This design was run with a modified .lib file in place of the original IHP SG13G2 PDK's. Gate delays, capacitances and power were changed (see the excerpt below), so these are not the results of the original IHP SG13G2. The PDK's .lef, .gds and wire RC files are unchanged.

<file path="src/rtl/ex_stage_pkg.sv">
// Shared opcode map, run-state encoding and flag-update classification
// for the 16-bit pipeline execute stage.
package ex_stage_pkg;

  localparam logic EXEC = 1'b1;
  localparam logic IDLE = 1'b0;

  localparam logic [4:0] OP_NOP   = 5'b00000;
  localparam logic [4:0] OP_HALT  = 5'b00001;
  localparam logic [4:0] OP_LOAD  = 5'b00010;
  localparam logic [4:0] OP_STORE = 5'b00011;
  localparam logic [4:0] OP_SLL   = 5'b00100;
  localparam logic [4:0] OP_SLA   = 5'b00101;
  localparam logic [4:0] OP_SRL   = 5'b00110;
  localparam logic [4:0] OP_SRA   = 5'b00111;
  localparam logic [4:0] OP_ADD   = 5'b01000;
  localparam logic [4:0] OP_ADDI  = 5'b01001;
  localparam logic [4:0] OP_SUB   = 5'b01010;
  localparam logic [4:0] OP_SUBI  = 5'b01011;
  localparam logic [4:0] OP_CMP   = 5'b01100;
  localparam logic [4:0] OP_AND   = 5'b01101;
  localparam logic [4:0] OP_OR    = 5'b01110;
  localparam logic [4:0] OP_XOR   = 5'b01111;
  localparam logic [4:0] OP_LDIH  = 5'b10000;
  localparam logic [4:0] OP_ADDC  = 5'b10001;
  localparam logic [4:0] OP_SUBC  = 5'b10010;
  localparam logic [4:0] OP_JUMP  = 5'b11000;
  localparam logic [4:0] OP_JMPR  = 5'b11001;
  localparam logic [4:0] OP_BZ    = 5'b11010;
  localparam logic [4:0] OP_BNZ   = 5'b11011;
  localparam logic [4:0] OP_BN    = 5'b11100;
  localparam logic [4:0] OP_BNN   = 5'b11101;
  localparam logic [4:0] OP_BC    = 5'b11110;
  localparam logic [4:0] OP_BNC   = 5'b11111;

  typedef enum logic [1:0] {
    FC_NONE,
    FC_ARITH,
    FC_LOGIC
  } flag_class_e;

  function automatic flag_class_e flag_class(input logic [4:0] op);
    case (op)
      OP_ADD, OP_ADDI, OP_ADDC, OP_SUB, OP_SUBI, OP_SUBC, OP_CMP, OP_LDIH:
        return FC_ARITH;
      OP_AND, OP_OR, OP_XOR, OP_SLL, OP_SLA, OP_SRL, OP_SRA:
        return FC_LOGIC;
      default:
        return FC_NONE;
    endcase
  endfunction

endpackage

</file>
<file path="src/rtl/ex_stage_alu.sv">
// Combinational ALU for the execute stage; a 17-bit internal result gives
// carry-out on adds and borrow on subtracts through the same top bit.
module ex_alu
  import ex_stage_pkg::*;
#(
  parameter int WIDTH = 16,
  parameter int OPW   = 5
) (
  input  logic [OPW-1:0]   op,
  input  logic [WIDTH-1:0] a,
  input  logic [WIDTH-1:0] b,
  input  logic             cin,
  output logic [WIDTH-1:0] result,
  output logic             cout
);

  logic [WIDTH:0]   wide;
  logic [WIDTH-1:0] sra_val;

  assign sra_val = $unsigned($signed(a) >>> b[3:0]);

  always_comb begin
    wide = '0;
    case (op)
      OP_ADD, OP_ADDI, OP_LDIH, OP_LOAD, OP_STORE, OP_JMPR,
      OP_BZ, OP_BNZ, OP_BN, OP_BNN, OP_BC, OP_BNC:
        wide = {1'b0, a} + {1'b0, b};
      OP_ADDC: wide = {1'b0, a} + {1'b0, b} + {{WIDTH{1'b0}}, cin};
      OP_SUB, OP_SUBI, OP_CMP:
        wide = {1'b0, a} - {1'b0, b};
      OP_SUBC: wide = {1'b0, a} - {1'b0, b} - {{WIDTH{1'b0}}, cin};
      OP_AND:  wide = {1'b0, a & b};
      OP_OR:   wide = {1'b0, a | b};
      OP_XOR:  wide = {1'b0, a ^ b};
      OP_SLL, OP_SLA: wide = {1'b0, a << b[3:0]};
      OP_SRL:  wide = {1'b0, a >> b[3:0]};
      OP_SRA:  wide = {1'b0, sra_val};
      default: wide = '0;
    endcase
  end

  assign result = wide[WIDTH-1:0];
  assign cout   = wide[WIDTH];

endmodule

</file>
<file path="src/rtl/ex_stage.sv">
// Execute stage: ALU, ZF/NF/CF flag register, branch resolution and the
// EX->MEM pipeline register. Everything stateful freezes outside EXEC.
module ex_stage
  import ex_stage_pkg::*;
#(
  parameter int WIDTH = 16,
  parameter int OPW   = 5
) (
  input  logic             clock,
  input  logic             reset,
  input  logic             state,
  input  logic [WIDTH-1:0] ex_ir,
  input  logic [WIDTH-1:0] reg_A,
  input  logic [WIDTH-1:0] reg_B,
  input  logic [WIDTH-1:0] smdr,
  output logic [WIDTH-1:0] ALUo,
  output logic             jump,
  output logic [WIDTH-1:0] mem_ir,
  output logic [WIDTH-1:0] reg_C,
  output logic [WIDTH-1:0] smdr1,
  output logic             dw,
  output logic             zf,
  output logic             nf,
  output logic             cf
);

  logic [OPW-1:0] op;
  logic           exec_en;
  logic           alu_cout;
  logic           take;

  assign op      = ex_ir[WIDTH-1 -: OPW];
  assign exec_en = (state == EXEC);

  ex_alu #(.WIDTH(WIDTH), .OPW(OPW)) u_alu (
    .op     (op),
    .a      (reg_A),
    .b      (reg_B),
    .cin    (cf),
    .result (ALUo),
    .cout   (alu_cout)
  );

  // Branches read the registered flags; the producer is always a cycle ahead.
  always_comb begin
    take = 1'b0;
    case (op)
      OP_JMPR: take = 1'b1;
      OP_BZ:   take = zf;
      OP_BNZ:  take = ~zf;
      OP_BN:   take = nf;
      OP_BNN:  take = ~nf;
      OP_BC:   take = cf;
      OP_BNC:  take = ~cf;
      default: take = 1'b0;
    endcase
  end

  assign jump = take & exec_en;

  always_ff @(posedge clock) begin
    if (reset) begin
      mem_ir <= '0;
      reg_C  <= '0;
      smdr1  <= '0;
      dw     <= 1'b0;
      zf     <= 1'b0;
      nf     <= 1'b0;
      cf     <= 1'b0;
    end else if (exec_en) begin
      mem_ir <= ex_ir;
      reg_C  <= ALUo;
      smdr1  <= smdr;
      dw     <= (op == OP_STORE);
      case (flag_class(op))
        FC_ARITH: begin
          zf <= (ALUo == '0);
          nf <= ALUo[WIDTH-1];
          cf <= alu_cout;
        end
        FC_LOGIC: begin
          zf <= (ALUo == '0);
          nf <= ALUo[WIDTH-1];
        end
        default: ;
      endcase
    end
  end

endmodule
</file>
<file path="config.mk">
export PLATFORM = ihp-sg13g2
export DESIGN_NAME = ex_stage
export DESIGN_NICKNAME = d
export VERILOG_FILES = /design/src/rtl/ex_stage_pkg.sv /design/src/rtl/ex_stage_alu.sv /design/src/rtl/ex_stage.sv
export SDC_FILE = /design/constraint.sdc
export NUM_CORES = 1
export LEC_CHECK = 0
export ABC_AREA = 1
export BUFFER_PORTS_ARGS = -buffer_cell sg13g2_buf_2
export CAP_MARGIN = 40
export CORE_UTILIZATION = 45
export CTS_CLUSTER_DIAMETER = 50
export DETAILED_ROUTE_END_ITERATION = 7
export GPL_TIMING_DRIVEN = 0
export LIB_FILES = /design/modified/sg13g2_stdcell_typ_1p20V_25C.lib
export PLACE_DENSITY = 0.66
export RECOVER_POWER = 50
export SLEW_MARGIN = 10
export SYNTH_ARGS = -nofsm -noshare
export SYNTH_HDL_FRONTEND = slang
export SYNTH_SLANG_ARGS = --single-unit
</file>
<file path="constraint.sdc">
create_clock -name clock -period 3.75 [get_ports clock]
set_input_delay 0.1875 -clock clock [delete_from_list [all_inputs] [get_ports clock]]
set_output_delay 0.1875 -clock clock [all_outputs]
set_load 0.02 [all_outputs]
</file>
<file path="ihp-sg13g2_excerpts/config.mk">
# Some lines of ihp-sg13g2/config.mk
# The design's config.mk overrides what is set with ?=.
export DONT_USE_CELLS += \
sg13g2_lgcp_1 \
sg13g2_sighold \
sg13g2_slgcp_1 \
sg13g2_dfrbp_2
export IO_PLACER_V ?= Metal2
export IO_PLACER_H ?= Metal3
export MIN_ROUTING_LAYER    ?= Metal2
export MAX_ROUTING_LAYER    ?= Metal5
</file>
<file path="ihp-sg13g2_excerpts/tech.lef">
# Some lines of ihp-sg13g2/lef/sg13g2_tech.lef
LAYER Metal1
  TYPE ROUTING ;
  DIRECTION HORIZONTAL ;
  PITCH 0.42 ;
  WIDTH 0.16 ;
END Metal1
LAYER Metal2
  TYPE ROUTING ;
  DIRECTION VERTICAL ;
  PITCH 0.48 ;
  WIDTH 0.20 ;
END Metal2
LAYER Metal3
  TYPE ROUTING ;
  DIRECTION HORIZONTAL ;
  PITCH 0.42 ;
  WIDTH 0.20 ;
END Metal3
LAYER Metal4
  TYPE ROUTING ;
  DIRECTION VERTICAL ;
  PITCH 0.48 ;
  WIDTH 0.20 ;
END Metal4
LAYER Metal5
  TYPE ROUTING ;
  DIRECTION HORIZONTAL ;
  PITCH 0.42 ;
  WIDTH 0.20 ;
END Metal5
# Some lines of ihp-sg13g2/lef/sg13g2_stdcell.lef
SITE CoreSite
  CLASS CORE ;
  SIZE 0.48 BY 3.78 ;
END CoreSite
</file>
<file path="ihp-sg13g2_excerpts/setRC.tcl">
# Some lines of ihp-sg13g2/setRC.tcl
# kohm/um and pF/um, for estimates until the routed wires are extracted.
set_layer_rc -layer Metal2 -resistance 2.53519E-03 -capacitance 1.69121E-04
set_layer_rc -layer Metal3 -resistance 1.54329E-03 -capacitance 1.82832E-04
set_layer_rc -layer Metal4 -resistance 6.31424E-04 -capacitance 1.66454E-04
set_layer_rc -layer Metal5 -resistance 6.84051E-04 -capacitance 8.57431E-05
set_wire_rc -signal -resistance 2.07259E-03 -capacitance 1.73072E-04
set_wire_rc -clock -resistance 2.48603E-03 -capacitance 1.44812E-04
</file>
<file path="ihp-sg13g2_excerpts/modified/cells.lib">
/* modified .lib (not the original values) */
/* An excerpt, not the whole library; the values are the modified ones that the flow read. It holds,
   for a selection of cell families, the type with the most instances after synthesis of run 1. It
   also covers part of the worst setup path after layout of run 1. Delay tables are given for some
   arcs of that path, cut to the rows and columns near its slews and loads. Where several tables fit
   an arc's edges, the slowest sets its delay; tables that set no delay on this path are left out.
   The other tables are samples, cut to their first index points. Everything else is left out. */
/* /design/modified/sg13g2_stdcell_typ_1p20V_25C.lib (modified) */
library (sg13g2_stdcell_typ_1p20V_25C) {
  delay_model : table_lookup;
  capacitive_load_unit (1,pf);
  leakage_power_unit : "1pW";
  time_unit : "1ns";
  voltage_unit : "1V";
  input_threshold_pct_fall : 50;
  input_threshold_pct_rise : 50;
  nom_voltage : 1.2;
  output_threshold_pct_fall : 50;
  output_threshold_pct_rise : 50;
  slew_lower_threshold_pct_fall : 20;
  slew_lower_threshold_pct_rise : 20;
  slew_upper_threshold_pct_fall : 80;
  slew_upper_threshold_pct_rise : 80;
  power_lut_template (POWER_7x7ds1) {
    variable_1 : input_transition_time;
    variable_2 : total_output_net_capacitance;
  }
  lu_table_template (TIMING_DELAY_7x7ds1) {
    variable_1 : input_net_transition;
    variable_2 : total_output_net_capacitance;
  }
  power_lut_template (passive_POWER_7x1ds1) {
    variable_1 : input_transition_time;
  }
  cell (sg13g2_a21o_1) {
    area : 12.7008;
    cell_leakage_power : 96.5606;
    pin (X) {
      direction : "output";
      function : "((A1*A2)+B1)";
      max_capacitance : 0.3;
      timing () {
        related_pin : "B1";
        timing_sense : positive_unate;
        timing_type : combinational;
        when : "(A1 * !A2)";
        cell_rise (TIMING_DELAY_7x7ds1) {
          index_1 ("0.0966, 0.174");
          index_2 ("0.001, 0.0234");
          values ( \
            "0.0547776, 0.0975221", \
            "0.068166, 0.112381" \
          );
        }
      }
    }
    pin (A1) {
      direction : "input";
      capacitance : 0.00364156;
    }
    pin (A2) {
      direction : "input";
      capacitance : 0.00376184;
    }
    pin (B1) {
      direction : "input";
      capacitance : 0.00352638;
    }
  }
  cell (sg13g2_and2_1) {
    area : 9.072;
    cell_leakage_power : 92.1987;
    pin (X) {
      direction : "output";
      function : "(A*B)";
      max_capacitance : 0.3;
      timing () {
        related_pin : "A";
        timing_sense : positive_unate;
        timing_type : combinational;
        cell_rise (TIMING_DELAY_7x7ds1) {
          index_1 ("0.0186, 0.0966");
          index_2 ("0.001, 0.0234");
          values ( \
            "0.053038, 0.108066", \
            "0.0787898, 0.134596" \
          );
        }
      }
    }
    pin (A) {
      direction : "input";
      capacitance : 0.00239001;
    }
    pin (B) {
      direction : "input";
      capacitance : 0.00238395;
    }
  }
  cell (sg13g2_buf_1) {
    area : 7.2576;
    cell_leakage_power : 69.4997;
    pin (X) {
      direction : "output";
      function : "A";
      max_capacitance : 0.3;
      timing () {
        related_pin : "A";
        timing_sense : positive_unate;
        timing_type : combinational;
        cell_fall (TIMING_DELAY_7x7ds1) {
          index_1 ("0.0186, 0.0966, 0.174");
          index_2 ("0.039, 0.0648");
          values ( \
            "0.111364, 0.156131", \
            "0.138126, 0.18293", \
            "0.154847, 0.19977" \
          );
        }
      }
    }
    pin (A) {
      direction : "input";
      capacitance : 0.0027387;
    }
  }
  cell (sg13g2_dfrbpq_1) {
    area : 48.9888;
    cell_leakage_power : 285.889;
    pin (Q) {
      direction : "output";
      function : "IQ";
      max_capacitance : 0.3;
      timing () {
        related_pin : "CLK";
        timing_sense : non_unate;
        timing_type : rising_edge;
        cell_rise (TIMING_DELAY_7x7ds1) {
          index_1 ("0.0186, 0.0966, 0.174");
          index_2 ("0.001, 0.0234, 0.039");
          values ( \
            "0.0953503, 0.135149, 0.161572", \
            "0.118269, 0.158418, 0.184912", \
            "0.133927, 0.174003, 0.200489" \
          );
        }
      }
    }
    pin (CLK) {
      direction : "input";
      capacitance : 0.00299125;
      internal_power () {
        rise_power (passive_POWER_7x1ds1) {
          index_1 ("0.0186, 0.0966");
          values ( \
            "0.0112677, 0.0108737" \
          );
        }
      }
    }
    pin (D) {
      direction : "input";
      capacitance : 0.00153319;
    }
    pin (RESET_B) {
      direction : "input";
      capacitance : 0.00549359;
    }
    ff (IQ,IQN) {
      clear : "RESET_B'";
      clocked_on : "CLK";
      next_state : "D";
    }
  }
  cell (sg13g2_inv_1) {
    area : 5.4432;
    cell_leakage_power : 34.0217;
    pin (Y) {
      direction : "output";
      function : "!(A)";
      max_capacitance : 0.3;
      internal_power () {
        related_pin : "A";
        rise_power (POWER_7x7ds1) {
          index_1 ("0.0186, 0.0966, 0.174");
          index_2 ("0.001, 0.0234");
          values ( \
            "0.0019587, 0.00251876", \
            "0.00195812, 0.002207", \
            "0.00219481, 0.00213514" \
          );
        }
      }
    }
    pin (A) {
      direction : "input";
      capacitance : 0.00283878;
    }
  }
  cell (sg13g2_inv_2) {
    area : 7.2576;
    pin (Y) {
      direction : "output";
      function : "!(A)";
      max_capacitance : 0.6;
      timing () {
        related_pin : "A";
        timing_sense : negative_unate;
        timing_type : combinational;
        cell_rise (TIMING_DELAY_7x7ds1) {
          index_1 ("0.0186, 0.0966, 0.174");
          index_2 ("0.001, 0.0468");
          values ( \
            "0.0155572, 0.0733428", \
            "0.0292872, 0.110243", \
            "0.0359541, 0.139291" \
          );
        }
      }
    }
    pin (A) {
      direction : "input";
      capacitance : 0.00561813;
    }
  }
  cell (sg13g2_nand2_1) {
    area : 7.2576;
    cell_leakage_power : 68.2463;
    pin (Y) {
      direction : "output";
      function : "!(A*B)";
      max_capacitance : 0.3;
      internal_power () {
        related_pin : "B";
        rise_power (POWER_7x7ds1) {
          index_1 ("0.0186, 0.0966");
          index_2 ("0.001, 0.0234, 0.039");
          values ( \
            "0.00249359, 0.0026822, 0.00265065", \
            "0.00229858, 0.00250818, 0.00251482" \
          );
        }
      }
    }
    pin (A) {
      direction : "input";
      capacitance : 0.00279935;
    }
    pin (B) {
      direction : "input";
      capacitance : 0.00288878;
    }
  }
  cell (sg13g2_nand3_1) {
    area : 9.072;
    pin (Y) {
      direction : "output";
      function : "!(A*B*C)";
      max_capacitance : 0.3;
      timing () {
        related_pin : "A";
        timing_sense : negative_unate;
        timing_type : combinational;
        cell_rise (TIMING_DELAY_7x7ds1) {
          index_1 ("0.0186, 0.0966, 0.174");
          index_2 ("0.001, 0.0234");
          values ( \
            "0.0143464, 0.0500568", \
            "0.0276048, 0.0741261", \
            "0.0341838, 0.0932529" \
          );
        }
      }
    }
    pin (A) {
      direction : "input";
      capacitance : 0.00279338;
    }
    pin (B) {
      direction : "input";
      capacitance : 0.00291921;
    }
    pin (C) {
      direction : "input";
      capacitance : 0.00288979;
    }
  }
  cell (sg13g2_nor2_1) {
    area : 7.2576;
    cell_leakage_power : 44.7787;
    pin (Y) {
      direction : "output";
      function : "!(A+B)";
      max_capacitance : 0.3;
    }
    pin (A) {
      direction : "input";
      capacitance : 0.00310149;
    }
    pin (B) {
      direction : "input";
      capacitance : 0.00297744;
    }
  }
  cell (sg13g2_nor2_2) {
    area : 10.8864;
    pin (Y) {
      direction : "output";
      function : "!(A+B)";
      max_capacitance : 0.3;
      timing () {
        related_pin : "B";
        timing_sense : negative_unate;
        timing_type : combinational;
        cell_rise (TIMING_DELAY_7x7ds1) {
          index_1 ("0.0186, 0.0966");
          index_2 ("0.001, 0.0234");
          values ( \
            "0.0307503, 0.098324", \
            "0.0510691, 0.13191" \
          );
        }
      }
    }
    pin (A) {
      direction : "input";
      capacitance : 0.00591939;
    }
    pin (B) {
      direction : "input";
      capacitance : 0.00571641;
    }
  }
  cell (sg13g2_o21ai_1) {
    area : 9.072;
    cell_leakage_power : 87.3816;
    pin (Y) {
      direction : "output";
      function : "!((A1+A2)*B1)";
      max_capacitance : 0.3;
      timing () {
        related_pin : "A1";
        timing_sense : negative_unate;
        timing_type : combinational;
        cell_rise (TIMING_DELAY_7x7ds1) {
          index_1 ("0.0186, 0.0966, 0.174");
          index_2 ("0.001, 0.0234, 0.039");
          values ( \
            "0.0588205, 0.196792, 0.291266", \
            "0.0839065, 0.225308, 0.320031", \
            "0.100218, 0.249713, 0.344783" \
          );
        }
      }
    }
    pin (A1) {
      direction : "input";
      capacitance : 0.00424815;
    }
    pin (A2) {
      direction : "input";
      capacitance : 0.00420916;
    }
    pin (B1) {
      direction : "input";
      capacitance : 0.00404413;
    }
  }
  cell (sg13g2_tiehi) {
    area : 7.2576;
    cell_leakage_power : 37.1623;
    pin (L_HI) {
      direction : "output";
      function : "1";
    }
  }
  cell (sg13g2_xnor2_1) {
    area : 14.5152;
    cell_leakage_power : 153.866;
    pin (Y) {
      direction : "output";
      function : "!(A^B)";
      max_capacitance : 0.3;
      timing () {
        related_pin : "A";
        timing_sense : non_unate;
        timing_type : combinational;
        cell_rise (TIMING_DELAY_7x7ds1) {
          index_1 ("0.0186, 0.0966");
          index_2 ("0.001, 0.0234, 0.039");
          values ( \
            "0.0310058, 0.106257, 0.157518", \
            "0.0467045, 0.124592, 0.176061" \
          );
        }
      }
    }
    pin (A) {
      direction : "input";
      capacitance : 0.00584666;
    }
    pin (B) {
      direction : "input";
      capacitance : 0.00529184;
    }
  }
}
</file>
(results with the modified .lib)
Word-level counts from Yosys, hierarchy flattened. Memory sizes are Yosys's and may differ from the RTL's. Index checks and enable logic that the tools add are counted.

Memories kept: 1. Input port bits: 67. Flip-flop bits (word level): 52. Logic and storage cells: 59. ROM bits: 64.

Bitwise gates (word level): 7. Shift operators: 3. Reductions and logical operators: 7. Muxes and demuxes: 4. Equality and inequality tests: 26. $add $sub $neg: 4.

Memories: (name not given) (words 32, bits a word 2, read ports 1, clocked after Yosys merged registers in 0, write ports 0, line ex_stage_pkg.sv:43) `case (op)`.

Operators by type and width (count): case mux 17 bit (10 select lines) (1); equality test 5 bit, second input constant (10); equality test 5 x 4 -> 1 bit, second input constant (8); equality test 5 x 3 -> 1 bit, second input constant (4); adder 16 x 16 -> 17 bit (1); adder 17 x 1 -> 17 bit (1); subtractor 16 x 16 -> 17 bit (1); subtractor 17 x 1 -> 17 bit (1); bitwise AND 16 bit (1); zero test 16 bit (1); bitwise OR 16 bit (1); left shift 16 x 4 -> 16 bit (1); >> shifter 16 x 4 -> 16 bit (1); >>> shifter 16 x 4 -> 16 bit (1); bitwise XOR 16 bit (1); OR reduction 12 bit (1); equality test 5 x 2 -> 1 bit, second input constant (2); case mux 1 bit (7 select lines) (1); 2-to-1 mux 2 bit (2); AND reduction 2 bit (2); OR reduction 2 bit (2); inverter 1 bit (3); OR reduction 3 bit (1); equality test 2 x 1 -> 1 bit, second input constant (1); 2 further kinds (2).

Depth between registers and ports, before layout. Gate-level depths: netlist of run 1. An unclocked memory read counts as a cell.

Depth after elaboration: 6. Gate-level depth with buffers: 33. Mapped depth without buffers: 32.

By module. Synthesis of run 1 repeated with hierarchy kept, for this count alone.

Cells, all modules: 1157. Area total of the unflattened synthesis: 11679.1 um^2.

By module, submodules not included: ex_alu (cells each 839, instances 1, seq. area each 0.0 um^2, area an instance 6950.8 um^2); ex_stage (cells each 318, instances 1, seq. area each 2547.4 um^2, area an instance 4728.3 um^2).

Least setup slack after synthesis of run 1. No wires, ideal clock.

Path type: input-to-reg. Start point: in reg_A[1]. End point: reg zf. Cell stages on the path: 30. Path buffers: 2. Setup time: 68 ps. Data arrival time: 1378 ps. Path slack: 2303 ps. Required time: 3682 ps. Cell sequence: buf_8 > xnor2_1 > nand2_2 > nand3_1 > nand3_1 > buf_4 > nand2_1 > nand2b_2 > nand2b_2 > inv_2 > nand2_2 > inv_2 > nand3_1 > inv_2 > nand3_1 > inv_2 > nand3_1 > nand2_1 > nand2_1 > nand2_1 > nand2b_1 > inv_1 > nand3_1 > inv_1 > nand3_1 > nor2_2 > nand2_1 > nand2_1 > nand2_2 > inv_2.

Longest elaborated chain between the ends: 4. Elaborated cells between the ends (all ways): 12.

RTL lines: from (decl) (line ex_stage.sv:13) `input logic [WIDTH-1:0] reg_A,`; subtractor 16 x 16 -> 17 bit / adder 16 x 16 -> 17 bit (equally long branches); subtractor 17 x 1 -> 17 bit / adder 17 x 1 -> 17 bit (equally long branches) (line ex_stage_alu.sv:31, ex_stage_alu.sv:28); case mux 17 bit (10 select lines) (*) (line ex_stage_alu.sv:24) `case (op)`; via ALUo[12] (line ex_stage.sv:16) `output logic [WIDTH-1:0] ALUo,`; zero test 16 bit (*) (line ex_stage.sv:77, ex_stage.sv:82); to (signal assigned) (line ex_stage.sv:77) `zf <= (ALUo == '0);`; to (signal assigned) (line ex_stage.sv:82) `zf <= (ALUo == '0);`; to (decl) (line ex_stage.sv:22) `output logic zf,`.

The timed path passes the listed nets; every way through them passes the cells marked *. A chain may end at the register's enable or synchronous reset.

Worst setup path in the final report of run 1.
Start point: in reg_B[1]. End point: reg zf.

Longest elaborated chain between the ends: 4. Elaborated cells between the ends (all ways): 12.

RTL lines: from (decl) (line ex_stage.sv:14) `input logic [WIDTH-1:0] reg_B,`; subtractor 16 x 16 -> 17 bit / adder 16 x 16 -> 17 bit (equally long branches); subtractor 17 x 1 -> 17 bit / adder 17 x 1 -> 17 bit (equally long branches) (line ex_stage_alu.sv:31, ex_stage_alu.sv:28); case mux 17 bit (10 select lines) (*) (line ex_stage_alu.sv:24); zero test 16 bit (*) (line ex_stage.sv:77, ex_stage.sv:82).

Mark *: on every way between the ends. The rest lies on a longest branch, timed or not.

The excerpt's cells in the synthesized netlist of run 1.
Instances and area: nand2_1 (count 369, total area 2678.1 um^2); nand3_1 (count 224, total area 2032.1 um^2); inv_1 (count 182, total area 990.7 um^2); o21ai_1 (count 62, total area 562.5 um^2); dfrbpq_1 (count 52, total area 2547.4 um^2); buf_1 (count 37, total area 268.5 um^2); nor2_1 (count 33, total area 239.5 um^2); a21o_1 (count 25, total area 317.5 um^2); xnor2_1 (count 18, total area 261.3 um^2); inv_2 (count 13, total area 94.3 um^2); nor2_2 (count 6, total area 65.3 um^2); and2_1 (count 1, total area 9.1 um^2); tiehi (count 1, total area 7.3 um^2); other types (16) (count 206, total area 2191.8 um^2); all cells (count 1229, total area 12265.3 um^2).

Cell delays on the worst setup path of the routed design of run 1. Loads are pin plus wire capacitance. Wire resistance can move a delay away from a plain table lookup.

Path type: input-to-reg. Input arrival: 0.1875 ns.

Arcs: buf_2 (timing arc A to X, edge in and out fall to fall, wire delay to the input 0.0000 ns, slew at the input 0.0001 ns, fanout 2, output load 0.0173 pF, arc delay 0.0578 ns, output arrival 0.2453 ns); buf_8 (timing arc A to X, edge in and out fall to fall, wire delay to the input 0.0001 ns, slew at the input 0.0295 ns, fanout 3, output load 0.0179 pF, arc delay 0.0578 ns, output arrival 0.3033 ns); buf_1 (timing arc A to X, edge in and out fall to fall, wire delay to the input 0.0003 ns, slew at the input 0.0175 ns, fanout 8, output load 0.0513 pF, arc delay 0.1318 ns, output arrival 0.4353 ns); inv_2 (timing arc A to Y, edge in and out fall to rise, wire delay to the input 0.0004 ns, slew at the input 0.1272 ns, fanout 7, output load 0.0372 pF, arc delay 0.1024 ns, output arrival 0.5382 ns); buf_1 (timing arc A to X, edge in and out rise to rise, wire delay to the input 0.0007 ns, slew at the input 0.0908 ns, fanout 3, output load 0.0186 pF, arc delay 0.1032 ns, output arrival 0.6421 ns); buf_1 (timing arc A to X, edge in and out rise to rise, wire delay to the input 0.0001 ns, slew at the input 0.0655 ns, fanout 8, output load 0.0504 pF, arc delay 0.1642 ns, output arrival 0.8063 ns); buf_2 (timing arc A to X, edge in and out rise to rise, wire delay to the input 0.0004 ns, slew at the input 0.1635 ns, fanout 3, output load 0.0193 pF, arc delay 0.1117 ns, output arrival 0.9184 ns); buf_1 (timing arc A to X, edge in and out rise to rise, wire delay to the input 0.0001 ns, slew at the input 0.0418 ns, fanout 8, output load 0.0523 pF, arc delay 0.1599 ns, output arrival 1.0784 ns); a21o_1 (timing arc B1 to X, edge in and out rise to rise, wire delay to the input 0.0019 ns, slew at the input 0.1698 ns, fanout 1, output load 0.0037 pF, arc delay 0.0727 ns, output arrival 1.1530 ns); nand3_1 (timing arc B to Y, edge in and out rise to fall, wire delay to the input 0.0000 ns, slew at the input 0.0214 ns, fanout 1, output load 0.0050 pF, arc delay 0.0438 ns, output arrival 1.1968 ns); nand3_1 (timing arc A to Y, edge in and out fall to rise, wire delay to the input 0.0000 ns, slew at the input 0.0409 ns, fanout 1, output load 0.0142 pF, arc delay 0.0408 ns, output arrival 1.2377 ns); nand3_1 (timing arc C to Y, edge in and out rise to fall, wire delay to the input 0.0003 ns, slew at the input 0.0547 ns, fanout 1, output load 0.0032 pF, arc delay 0.0463 ns, output arrival 1.2843 ns); (+4 left out); nand2_1 (timing arc A to Y, edge in and out rise to fall, wire delay to the input 0.0000 ns, slew at the input 0.0639 ns, fanout 1, output load 0.0078 pF, arc delay 0.0422 ns, output arrival 1.7568 ns); nor2_1 (timing arc B to Y, edge in and out fall to rise, wire delay to the input 0.0001 ns, slew at the input 0.0344 ns, fanout 1, output load 0.0035 pF, arc delay 0.0546 ns, output arrival 1.8115 ns); nand2_1 (timing arc A to Y, edge in and out rise to fall, wire delay to the input 0.0000 ns, slew at the input 0.0526 ns, fanout 1, output load 0.0035 pF, arc delay 0.0289 ns, output arrival 1.8404 ns); nor2_1 (timing arc B to Y, edge in and out fall to rise, wire delay to the input 0.0000 ns, slew at the input 0.0212 ns, fanout 1, output load 0.0050 pF, arc delay 0.0590 ns, output arrival 1.8995 ns); nand2_1 (timing arc A to Y, edge in and out rise to fall, wire delay to the input 0.0000 ns, slew at the input 0.0639 ns, fanout 1, output load 0.0047 pF, arc delay 0.0339 ns, output arrival 1.9334 ns); nor2_1 (timing arc B to Y, edge in and out fall to rise, wire delay to the input 0.0000 ns, slew at the input 0.0253 ns, fanout 1, output load 0.0039 pF, arc delay 0.0543 ns, output arrival 1.9877 ns); nand3_1 (timing arc A to Y, edge in and out rise to fall, wire delay to the input 0.0000 ns, slew at the input 0.0545 ns, fanout 1, output load 0.0098 pF, arc delay 0.0622 ns, output arrival 2.0499 ns); nor2_2 (timing arc B to Y, edge in and out fall to rise, wire delay to the input 0.0002 ns, slew at the input 0.0624 ns, fanout 1, output load 0.0082 pF, arc delay 0.0663 ns, output arrival 2.1163 ns); nand2_1 (timing arc A to Y, edge in and out rise to fall, wire delay to the input 0.0001 ns, slew at the input 0.0564 ns, fanout 1, output load 0.0034 pF, arc delay 0.0294 ns, output arrival 2.1458 ns); nand2_1 (timing arc A to Y, edge in and out fall to rise, wire delay to the input 0.0000 ns, slew at the input 0.0214 ns, fanout 1, output load 0.0059 pF, arc delay 0.0211 ns, output arrival 2.1669 ns); nand2_2 (timing arc A to Y, edge in and out rise to fall, wire delay to the input 0.0000 ns, slew at the input 0.0217 ns, fanout 1, output load 0.0065 pF, arc delay 0.0228 ns, output arrival 2.1897 ns); inv_2 (timing arc A to Y, edge in and out fall to rise, wire delay to the input 0.0000 ns, slew at the input 0.0254 ns, fanout 1, output load 0.0030 pF, arc delay 0.0194 ns, output arrival 2.2091 ns).

Data arrival time: 2.2092 ns. Required time: 3.8229 ns. Path slack: 1.6137 ns.

(results with the modified .lib)
==> flow_summary.toml, run 1 <==
[global_routing]
globalRouteOverflowTotal = 0
largest_net_degree_at_the_start_of_global_routing = 9
wire_length_of_the_first_global_routing_pass_um = 54890
grt_usage_pct = 11.93
vias_in_the_first_global_route = 8268
initial_antenna_violation_count = 0

[setup_path]
critPathCaptureType = "register"
timing.critical_path.buf_inv = 9
crit_required_ns = 3.82
timing.critical_path.depth = 28
worst_r2r_path_depth = 21
crit_path_max_incr_delay_ns = 0.18
critPathSlowestCell = "sg13g2_nor2_1"
timing.critical_path.max_delay_family = "simple AND/OR/NAND/NOR gates"
cp_max_fo = 8
criticalPathCategory = "in -> reg"
setup.worst_path.start_class = "input pin"
rrSetupSlack_ns = 2.24
critPathArrivalTime_ns = 2.21

[sta]
fin_tns_setup_ns = 0
report.final.hold_viol_count = 0
fin_crit_ns = 2.136
worst_clock_skew_ns = 0.004894
fmaxAchievable_mhz = 468.1
maxSlewViolCount = 0
timing.final.setup_violations = 0
worstMarginPinSlew_ns = 0.4415
max_fanout_violation_count = 0
setup_slack_after_layout_ns = 1.614
final_worst_path_period_share_pct = 56.97
relSlewSlack_pct = 82.39
grt_setup_unrepaired = "false"

[floorplan]
n_tap_cell = 0
die_w_um = 200.1
coreArea_mm2 = 0.02676
dieHeight_um = 200.1
io_pins = 136
floorplan.rows = 43
floorplan.initialDensity_pct = 45.83
die_area_mm2 = 0.04004

[drt]
detailed_routing_iteration_count_for_the_pre_antenna_repair_pass = 5
antenna_left = 0
wire_per_inst_um = 24.45
routed_wl_um = 35920
route.metal3.wl_um = 16190
wirelength_metal2_um = 17800
viasPerCell = 5.709
routed.top_layer = "Metal4"
routed-wl-metal4_um = 1919
drt_iter0_drc = 613
drcViolationCount = 0
dr_total_vias = 8386

[clocking]
tritoncts = "built"
clk-insertion-delay-late_ns = 0.15
cts.htree.levels = 3
clkSlewWorstSetupHoldPaths_ns = 0.02
post_cts.repair.setup_buffers = 0
cts_root_buffer = "sg13g2_buf_8"
cts.hold.buffers_added = 0
clkSinkCount = 52
maximum_buffer_depth_of_the_clock_tree = 2
number_of_gates_given_a_new_drive_strength_after_cts = 0
cts_inserted_buffers = 9

[run_status]
status = "finished, final reports clean"

[power_and_ir_drop]
power_density_mw_per_mm2 = 134.1
power.switching_fraction_pct = 27.98
p_comb_share_pct = 33.5
power.ir.vdd_worst_v = 0.01201
seq_power_share_pct = 43.0
p_sw_mw = 0.5365
lkg_pwr_nw = 526.8
internal_power_mw = 1.381
p_clk_share_pct = 23.5

[final_layout]
layout.cell_area.non_filler_mm2 = 0.01430
antenna-diode-count = 0
layout.nets = 1534
layout-drive-gt1-share_pct = 10.28
syn2layout_area_growth_pct = 16.58

[yosys]
post_synthesis_simple_gate_area_fraction_pct = 54.44
ys.flop_type = "sg13g2_dfrbpq_1"
synth_compound_gate_area_share_pct = 9.320
post_synth_top_area_cell = "sg13g2_nand2_1"
synth_area_per_cell_um2 = 9.980
synth_cell_types = 29
synthesis.area_mm2 = 0.01227
synthDominantCellAreaShare_pct = 21.83
ys_top_cells_by_area = "sg13g2_nand2_1 22%, sg13g2_dfrbpq_1 21%, sg13g2_nand3_1 17%"
synthXorXnorAreaFrac_pct = 2.604
dominant_combinational_cell_family_by_area_after_synthesis = "simple AND/OR/NAND/NOR gates"
ys_seq_area_share_pct = 20.77
synthesis.instances = 1229
ys.warnings.count = 1
total_of_flip_flops_plus_latches_after_synthesis = 52
synth.area.mux_share_pct = 0

[worst_hold_path]
hp-class = "in -> reg"
hold_path_depth = 4

[placement]
dpl_cell_area_mm2 = 0.01415
place_worst_setup_slack_ns = 1.478
buffer_ports.inserted = 131
post-dp-hpwl_um = 30760
routabilityCongestion = 0.5096

[run]
max_cap_check_violation_count = 0
-- registers in the layout, indices dropped and copies added (netlist names) --
signal	flops
dw	1
zf	1
cf	1
reg_C	16
mem_ir	16
smdr1	16
nf	1
-- layout by cell type (no fill, tap or decap) --
cell type,count
sg13g2_nand4_1,13
sg13g2_buf_4,2
sg13g2_tiehi,52
sg13g2_nor2_2,6
sg13g2_inv_2,13
sg13g2_nand2_2,23
sg13g2_a21oi_1,13
sg13g2_xor2_1,4
sg13g2_o21ai_1,62
sg13g2_a221oi_1,10
sg13g2_inv_4,3
sg13g2_nand2b_1,106
sg13g2_xnor2_1,18
sg13g2_inv_1,182
sg13g2_nand2_1,369
sg13g2_and2_1,1
sg13g2_inv_8,1
sg13g2_nor2_1,33
sg13g2_buf_16,1
sg13g2_nand2b_2,5
sg13g2_buf_8,11
sg13g2_buf_2,85
sg13g2_nor4_1,1
sg13g2_a21o_1,25
sg13g2_nand3b_1,16
sg13g2_nand3_1,224
sg13g2_dfrbpq_1,52
sg13g2_nor2b_2,1
sg13g2_buf_1,137
-- metal layers --
metal | global-route usage, % | up-vias
Metal1 | - | 4345
Metal2 | 28.89 | 3727
Metal3 | 19.35 | 314
Metal4 | 0.4429 | 0
Metal5 | 0 | -
-- per-stage QoR --
step	hold slack [ns]	cells	total power [mW]	utilization [%]
floorplan	0.2220	1280	1.246	-
global route	0.1752	1469	2.012	53.43
CTS	0.1719	1469	1.936	53.81
global placement	0.1960	1411	1.459	51.66
detailed placement	0.1967	1456	1.479	52.88
finish	0.1846	1469	1.918	53.43
-- power by group through the flow --
stage                     logic (mW)  registers [mW]  clock network [mW]
final                          0.642           0.824               0.451
after global routing           0.707           0.827               0.478
after CTS                      0.651           0.825               0.460
after detailed placement       0.649           0.830                   0
after global placement         0.629           0.829                   0
after floorplan                0.397           0.850                   0
-- cell type report --
type / count / area, µm²
repair buffers: 176 / 1417
multi-input cells: 930 / 8139
plain buffers: 47 / 433.6
inverters: 199 / 1136
tie cells: 52 / 377.4
fillers: 1799 / 12460
flip-flops and latches: 52 / 2547
clock buffers: 13 / 248.6
-- Yosys cell counts (2+ instances only) --
master and n:
sg13g2_a21o_1 25, sg13g2_a21oi_1 13, sg13g2_a221oi_1 10, sg13g2_buf_1 37
sg13g2_buf_2 5, sg13g2_buf_4 2, sg13g2_buf_8 2, sg13g2_dfrbpq_1 52
sg13g2_inv_1 182, sg13g2_inv_2 13, sg13g2_inv_4 3, sg13g2_nand2_1 369
sg13g2_nand2_2 23, sg13g2_nand2b_1 106, sg13g2_nand2b_2 5, sg13g2_nand3_1 224
sg13g2_nand3b_1 16, sg13g2_nand4_1 13, sg13g2_nor2_1 33, sg13g2_nor2_2 6
sg13g2_o21ai_1 62, sg13g2_xnor2_1 18, sg13g2_xor2_1 4
-- path summary, 6_finish.rpt --
path / from / to
setup reg to reg: cf / cf
setup / recovery: reg_B[1] / zf
hold / removal: ex_ir[8] / mem_ir[8]
hold reg to reg: smdr1[0] / smdr1[0]
-- logic make-up after synthesis --
group	after synthesis
AOI/OAI and AO/OA	110
xor gates and xnor gates	22
buffers and inverters	246
DFF	52
other	1
and+or+nand+nor	798
-- tightest hold or removal path: stages --
cell and delay, ns:
sg13g2_buf_2 0.04, sg13g2_nand2b_1 0.04, sg13g2_nand3_1 0.02, sg13g2_inv_1 0.02
Power figures use the tool's default switching activity.
==> run 2: changes to the inputs <==
Settings changed: PLACE_DENSITY 0.66 to 0.68.
Clock period 3.75 ns to 1.9 ns, I/O delays scaled along.
(results with the modified .lib)
==> flow_summary.toml, run 2 (synthesis results as in run 1) <==
[clocking]
cts_root_buffer = "sg13g2_buf_8"
cts.hold.buffers_added = 0
cts.htree.levels = 3
cts_inserted_buffers = 9
clkSlewWorstSetupHoldPaths_ns = 0.02
clk-insertion-delay-late_ns = 0.14
clkSinkCount = 52
maximum_buffer_depth_of_the_clock_tree = 2
tritoncts = "built"

[drt]
wirelength_metal2_um = 17460
routed_wl_um = 35420
route.metal3.wl_um = 15930
drcViolationCount = 0
routed-wl-metal4_um = 1997
antenna_left = 0
detailed_routing_iteration_count_for_the_pre_antenna_repair_pass = 5
viasPerCell = 5.784
dr_total_vias = 8508
drt_iter0_drc = 586
wire_per_inst_um = 24.08

[sta]
setup_slack_after_layout_ns = 0.1572
maxSlewViolCount = 0
report.final.hold_viol_count = 0
grt_setup_unrepaired = "false"
relSlewSlack_pct = 82.71
max_fanout_violation_count = 0
fmaxAchievable_mhz = 573.8
final_worst_path_period_share_pct = 91.72
fin_crit_ns = 1.743
worstMarginPinSlew_ns = 0.4335
worst_clock_skew_ns = 0.002080
timing.final.setup_violations = 0

[global_routing]
grt_usage_pct = 11.66
vias_in_the_first_global_route = 8103
wire_length_of_the_first_global_routing_pass_um = 53860
largest_net_degree_at_the_start_of_global_routing = 9
initial_antenna_violation_count = 0
globalRouteOverflowTotal = 0

[power_and_ir_drop]
lkg_pwr_nw = 529.7
p_sw_mw = 1.054
p_clk_share_pct = 23.3
seq_power_share_pct = 43.0
power_density_mw_per_mm2 = 263.8
power.switching_fraction_pct = 27.82
power.ir.vdd_worst_v = 0.007412
p_comb_share_pct = 33.7
internal_power_mw = 2.733

[run_status]
status = "finished, final reports clean"

[setup_path]
critPathCaptureType = "register"
criticalPathCategory = "in -> reg"
critPathSlowestCell = "sg13g2_a221oi_1"
timing.critical_path.max_delay_family = "buffers and inverters"
critPathArrivalTime_ns = 1.81
crit_path_max_incr_delay_ns = 0.18
crit_required_ns = 1.97
timing.critical_path.buf_inv = 8
cell_by_cell_trace_of_the_critical_path = "buf_2 -> buf_2 -> buf_1 -> buf_1 -> buf_1 -> buf_1 -> buf_1 -> o21ai_1 -> a221oi_1 -> nand3_1 -> nand3b_1 -> nor2_1 -> nand2_1 -> nor2_1 -> nand2_1 -> nor2_1 -> nand3_1 -> nor2_2 -> nand2_1 -> nand2_1 -> nand2_2 -> inv_2"
setup.worst_path.start_class = "input pin"
worst_path_most_repeated_cell = "sg13g2_buf_1"
cp_max_fo = 8

[placement]
place_worst_setup_slack_ns = -0.2873
dpl_cell_area_mm2 = 0.01415
buffer_ports.inserted = 131
placed_cells = 1456
routabilityCongestion = 0.5204
post-dp-hpwl_um = 30300

[final_layout]
layout.cell_area.non_filler_mm2 = 0.01436
antenna-diode-count = 0
final_core_utilization_pct = 53.64
most-common-layout-cells = "369 x sg13g2_nand2_1, 224 x sg13g2_nand3_1, 182 x sg13g2_inv_1"
layout-drive-gt1-share_pct = 11.01
post_layout_nonfiller_instances = 1471
largestRegisters = "mem_ir x16, reg_C x16, smdr1 x16"
layout.nets = 1536
mostFrequentLayoutCell = "sg13g2_nand2_1"
syn2layout_area_growth_pct = 17.04

[run]
max_cap_check_violation_count = 0

[floorplan]
floorplan.initialDensity_pct = 45.83
dieHeight_um = 200.1
coreArea_mm2 = 0.02676
floorplan.rows = 43
die_area_mm2 = 0.04004
io_pins = 136
n_tap_cell = 0
die_w_um = 200.1

[worst_hold_path]
hp-class = "in -> reg"
## run 2: worst register-to-register path, delay by kind of cell, from the launching register on
family | cells | stage delay (ns)
and+or+nand+nor | 18 | 0.99
buffers and inverters | 8 | 0.33
DFF | 1 | 0.16
## run 2: final cells by class
cell class / count / area, µm²
Sequential cell: 52 / 2547
Clock buffer: 13 / 248.6
Multi-Input combinational cell: 930 / 8154
Inverter: 199 / 1136
Timing Repair Buffer: 178 / 1457
Buffer: 47 / 435.5
Tie cell: 52 / 377.4
Fill cell: 1761 / 12410
## run 2: power by group through the flow
stage          clock [mW]  combinational (mW)  sequential [mW]
6_report            0.884                1.28             1.63
5_1_grt             0.932                1.41             1.63
4_1_cts             0.898                1.29             1.63
3_5_place_dp            0                1.28             1.64
3_3_place_gp            0                1.24             1.64
2_1_floorplan           0               0.783             1.68
## run 2: repair_timing
item / CTS / global route
endpoints found under the setup margin: 1 / 8
pin swaps: 0 / 1
setup buffers: 0 / 2
gates resized for setup: 2 / 9
## run 2: final timing paths
kind | startpoint | end | slack (ns) | cells past startpoint
worst max-delay path | reg_B[2] | zf | 0.16 | 22
worst min-delay path | ex_ir[9] | mem_ir[9] | 0.1 | 4
worst max register to register | cf | zf | 0.37 | 26
worst min register to register | smdr1[7] | smdr1[7] | 0.20 | 3
## run 2: through the flow
step / power, mW / TNS (ns) / hold slack (ns)
2_1_floorplan: 2.460 / 0 / 0.1884
3_3_place_gp: 2.877 / 0 / 0.1963
3_5_place_dp: 2.919 / -0.2873 / 0.1963
4_1_cts: 3.812 / 0 / 0.08534
5_1_grt: 3.970 / 0 / 0.08838
6_report: 3.788 / 0 / 0.09834
## run 2: routing by layer
| layer | track usage, % | share of wire, % |
|---|---|---|
| Metal2 | 28.33 | 49 |
| Metal5 | 0 | 0.073 |
| Metal4 | 0.3654 | 5.6 |
| Metal3 | 18.88 | 45 |
==> run 3: changes to the inputs <==
Settings changed: ABC_AREA 1 to not set, CAP_MARGIN 40 to not set, GPL_ROUTABILITY_DRIVEN set to 0, PLACE_DENSITY 0.68 to 0.67.
(results with the modified .lib)
==> flow_summary.toml, run 3 <==
[run_status]
status = "complete, but fails checks"
failed_checks = "setup timing"

[sta]
worst_clock_skew_ns = 0.001082
maxSlewViolCount = 0
relSlewSlack_pct = 79.35
max_fanout_violation_count = 0
fmaxAchievable_mhz = 522.8
timing.final.setup_violations = 1
report.final.hold_viol_count = 0
setup_slack_after_layout_ns = -0.01273
final_worst_path_period_share_pct = 100.7
fin_crit_ns = 1.913
grt_setup_unrepaired = "true"
worstMarginPinSlew_ns = 0.5178

[global_routing]
busiest_layer = "Metal2"
vias_in_the_first_global_route = 9775
initial_antenna_violation_count = 0
largest_net_degree_at_the_start_of_global_routing = 9
globalRoutemetal4Util_pct = 0.5148
globalRouteOverflowTotal = 0
grt_usage_pct = 13.23
wire_length_of_the_first_global_routing_pass_um = 69540
globalRoutemetal3Util_pct = 21.67
gr-usage-metal2_pct = 31.77

[setup_path]
crit_path_max_incr_delay_ns = 0.19
critPathSlowestCell = "sg13g2_mux2_1"
critPathCaptureType = "register"
cp_max_fo = 8
critPathArrivalTime_ns = 1.98
criticalPathCategory = "in -> reg"
setup.worst_path.start_class = "input pin"
worst_path_most_repeated_cell = "sg13g2_buf_1"
crit_required_ns = 1.96
cell_by_cell_trace_of_the_critical_path = "buf_8 -> inv_1 -> buf_2 -> buf_1 -> buf_1 -> buf_1 -> buf_2 -> mux2_1 -> a221oi_1 -> and3_1 -> and4_1 -> nand3_1 -> nor4_2 -> and4_1 -> nand3_1 -> o21ai_1"

[yosys]
synth_area_per_cell_um2 = 12.06
ys_seq_area_share_pct = 17.82
ys.warnings.count = 1
post_synth_top_area_cell = "sg13g2_dfrbpq_1"
synthDominantCellAreaShare_pct = 17.82
synth_cell_types = 35
synthesis.area_mm2 = 0.01430
total_of_flip_flops_plus_latches_after_synthesis = 52
ys_top_cells_by_area = "sg13g2_dfrbpq_1 18%, sg13g2_a21oi_1 7.8%, sg13g2_mux2_1 7.1%"
ys.flop_type = "sg13g2_dfrbpq_1"
netlist_top_cells_count = "123 x sg13g2_a21oi_1, 111 x sg13g2_buf_1, 106 x sg13g2_nand2_1"
synthMostInstantiatedCell = "sg13g2_a21oi_1"
synthesis.instances = 1186

[run]
max_cap_check_violation_count = 0

[final_layout]
multi_input_area_mm2 = 0.01066
post_layout_nonfiller_instances = 1567
fill_cells = 1880
layout.cell_area.non_filler_mm2 = 0.01821
largestRegisters = "mem_ir x16, reg_C x16, smdr1 x16"
area_taken_by_flip_flops_and_latches_mm2 = 0.002547
syn2layout_area_growth_pct = 27.34
layout-drive-gt1-share_pct = 14.17
layout.nets = 1632
mostFrequentLayoutCell = "sg13g2_buf_1"
antenna-diode-count = 0
most-common-layout-cells = "292 x sg13g2_buf_1, 117 x sg13g2_a21oi_1, 113 x sg13g2_buf_2"

[power_and_ir_drop]
design_power_total_mw = 4.628
lkg_pwr_nw = 562.8
power.ir.vdd_worst_v = 0.002998
power_density_mw_per_mm2 = 254.1

[clocking]
cts_root_buffer = "sg13g2_buf_8"
maximum_buffer_depth_of_the_clock_tree = 2
tritoncts = "built"
cts.htree.levels = 3
cts.hold.buffers_added = 0
cts_inserted_buffers = 9
clk-insertion-delay-late_ns = 0.14
clkSlewWorstSetupHoldPaths_ns = 0.02
clkSinkCount = 52

[placement]
placed_cells = 1445
buffer_ports.inserted = 115
dpl_cell_area_mm2 = 0.01639
post-dp-hpwl_um = 37750

[drt]
routed-wl-metal4_um = 3531
route.metal3.wl_um = 21140
drt_iter0_drc = 955
drcViolationCount = 0
dr_total_vias = 10415
wire_per_inst_um = 29.80
wirelength_metal2_um = 21950
routed_wl_um = 46700
antenna_left = 0
detailed_routing_iteration_count_for_the_pre_antenna_repair_pass = 5
viasPerCell = 6.646

[floorplan]
io_pins = 136
die_area_mm2 = 0.04548
die_w_um = 213.3
n_tap_cell = 0
floorplan.rows = 46
dieHeight_um = 213.3
coreArea_mm2 = 0.03088
floorplan.initialDensity_pct = 46.30

[worst_hold_path]
hp-class = "in -> reg"
-- run 3: cell types whose count changed after synthesis, sizes merged, moves of 42 or more --
cell   before  now
nor2       39   81
mux2        0   56
nand2     392  106
inv       199   37
nor3        0   43
a21oi      13  123
nand3     224   54
buf        47  133
-- run 3: worst paths after layout --
| kind | startpoint | end | slack [ns] | depth (start not counted) |
|---|---|---|---|---|
| worst min-delay path | smdr[3] | smdr1[3] | 0.06 | 3 |
| worst min register to register | smdr1[0] | smdr1[0] | 0.18 | 2 |
| worst max register to register | cf | zf | 0.17 | 16 |
| worst max-delay path | reg_B[2] | zf | -0.01 | 16 |
-- run 3: critical path: cells and delay by family --
kind | cells | cell delay (ns)
buf+inv | 7 | 0.83
simple gates | 6 | 0.71
mux | 1 | 0.19
compound gates | 2 | 0.16
-- run 3: logic make-up (layout without fill, tap and decap cells) --
logic type,Yosys count,count (layout),share of synthesized area [%]
and+or+nand+nor,541,541,34.64
AOI/OAI and AO/OA,297,297,21.16
xor gates and xnor gates,49,49,4.974
muxes,76,76,12.44
DFF,52,52,17.82
buffers and inverters,170,500,8.921
other,1,52,0.05076
-- run 3: cell type report --
cell class / count / share of cell area [%]
multi-input cells: 963 / 58.55
repair buffers: 325 / 16.59
flip-flops and latches: 52 / 13.99
plain buffers: 125 / 6.228
tie cells: 52 / 2.073
clock buffers: 13 / 1.365
inverters: 37 / 1.206
-- run 3: timing repair --
item	CTS	global route
gates resized for setup	54	99
setup buffers	56	63
endpoints found under the hold margin	0	0
setup endpoints to repair	30	13
pin swaps	37	64
-- run 3: power by group --
part,switching [mW],internal [mW]
registers,0.0201,1.59
clock network,0.296,0.593
logic,1.08,1.05
total,1.39,3.24
-- run 3: per-stage QoR --
step	setup TNS (ns)	util (%)	setup slack, ns	hold slack, ns
CTS	-0.1168	56.27	-0.04561	0.05147
floorplan	0	-	0.03929	0.1575
global placement	-2.218	50.88	-0.4473	0.1723
global route	-0.3787	58.97	-0.07738	0.05505
detailed placement	-11.40	53.07	-0.7946	0.1747
finish	-0.01273	58.97	-0.01273	0.06447
-- run 3: routing by layer --
layer | part of all wire, % | up-vias
Metal1 | - | 4967
Metal2 | 47 | 4871
Metal3 | 45 | 559
Metal4 | 7.6 | 18
Metal5 | 0.16 | -
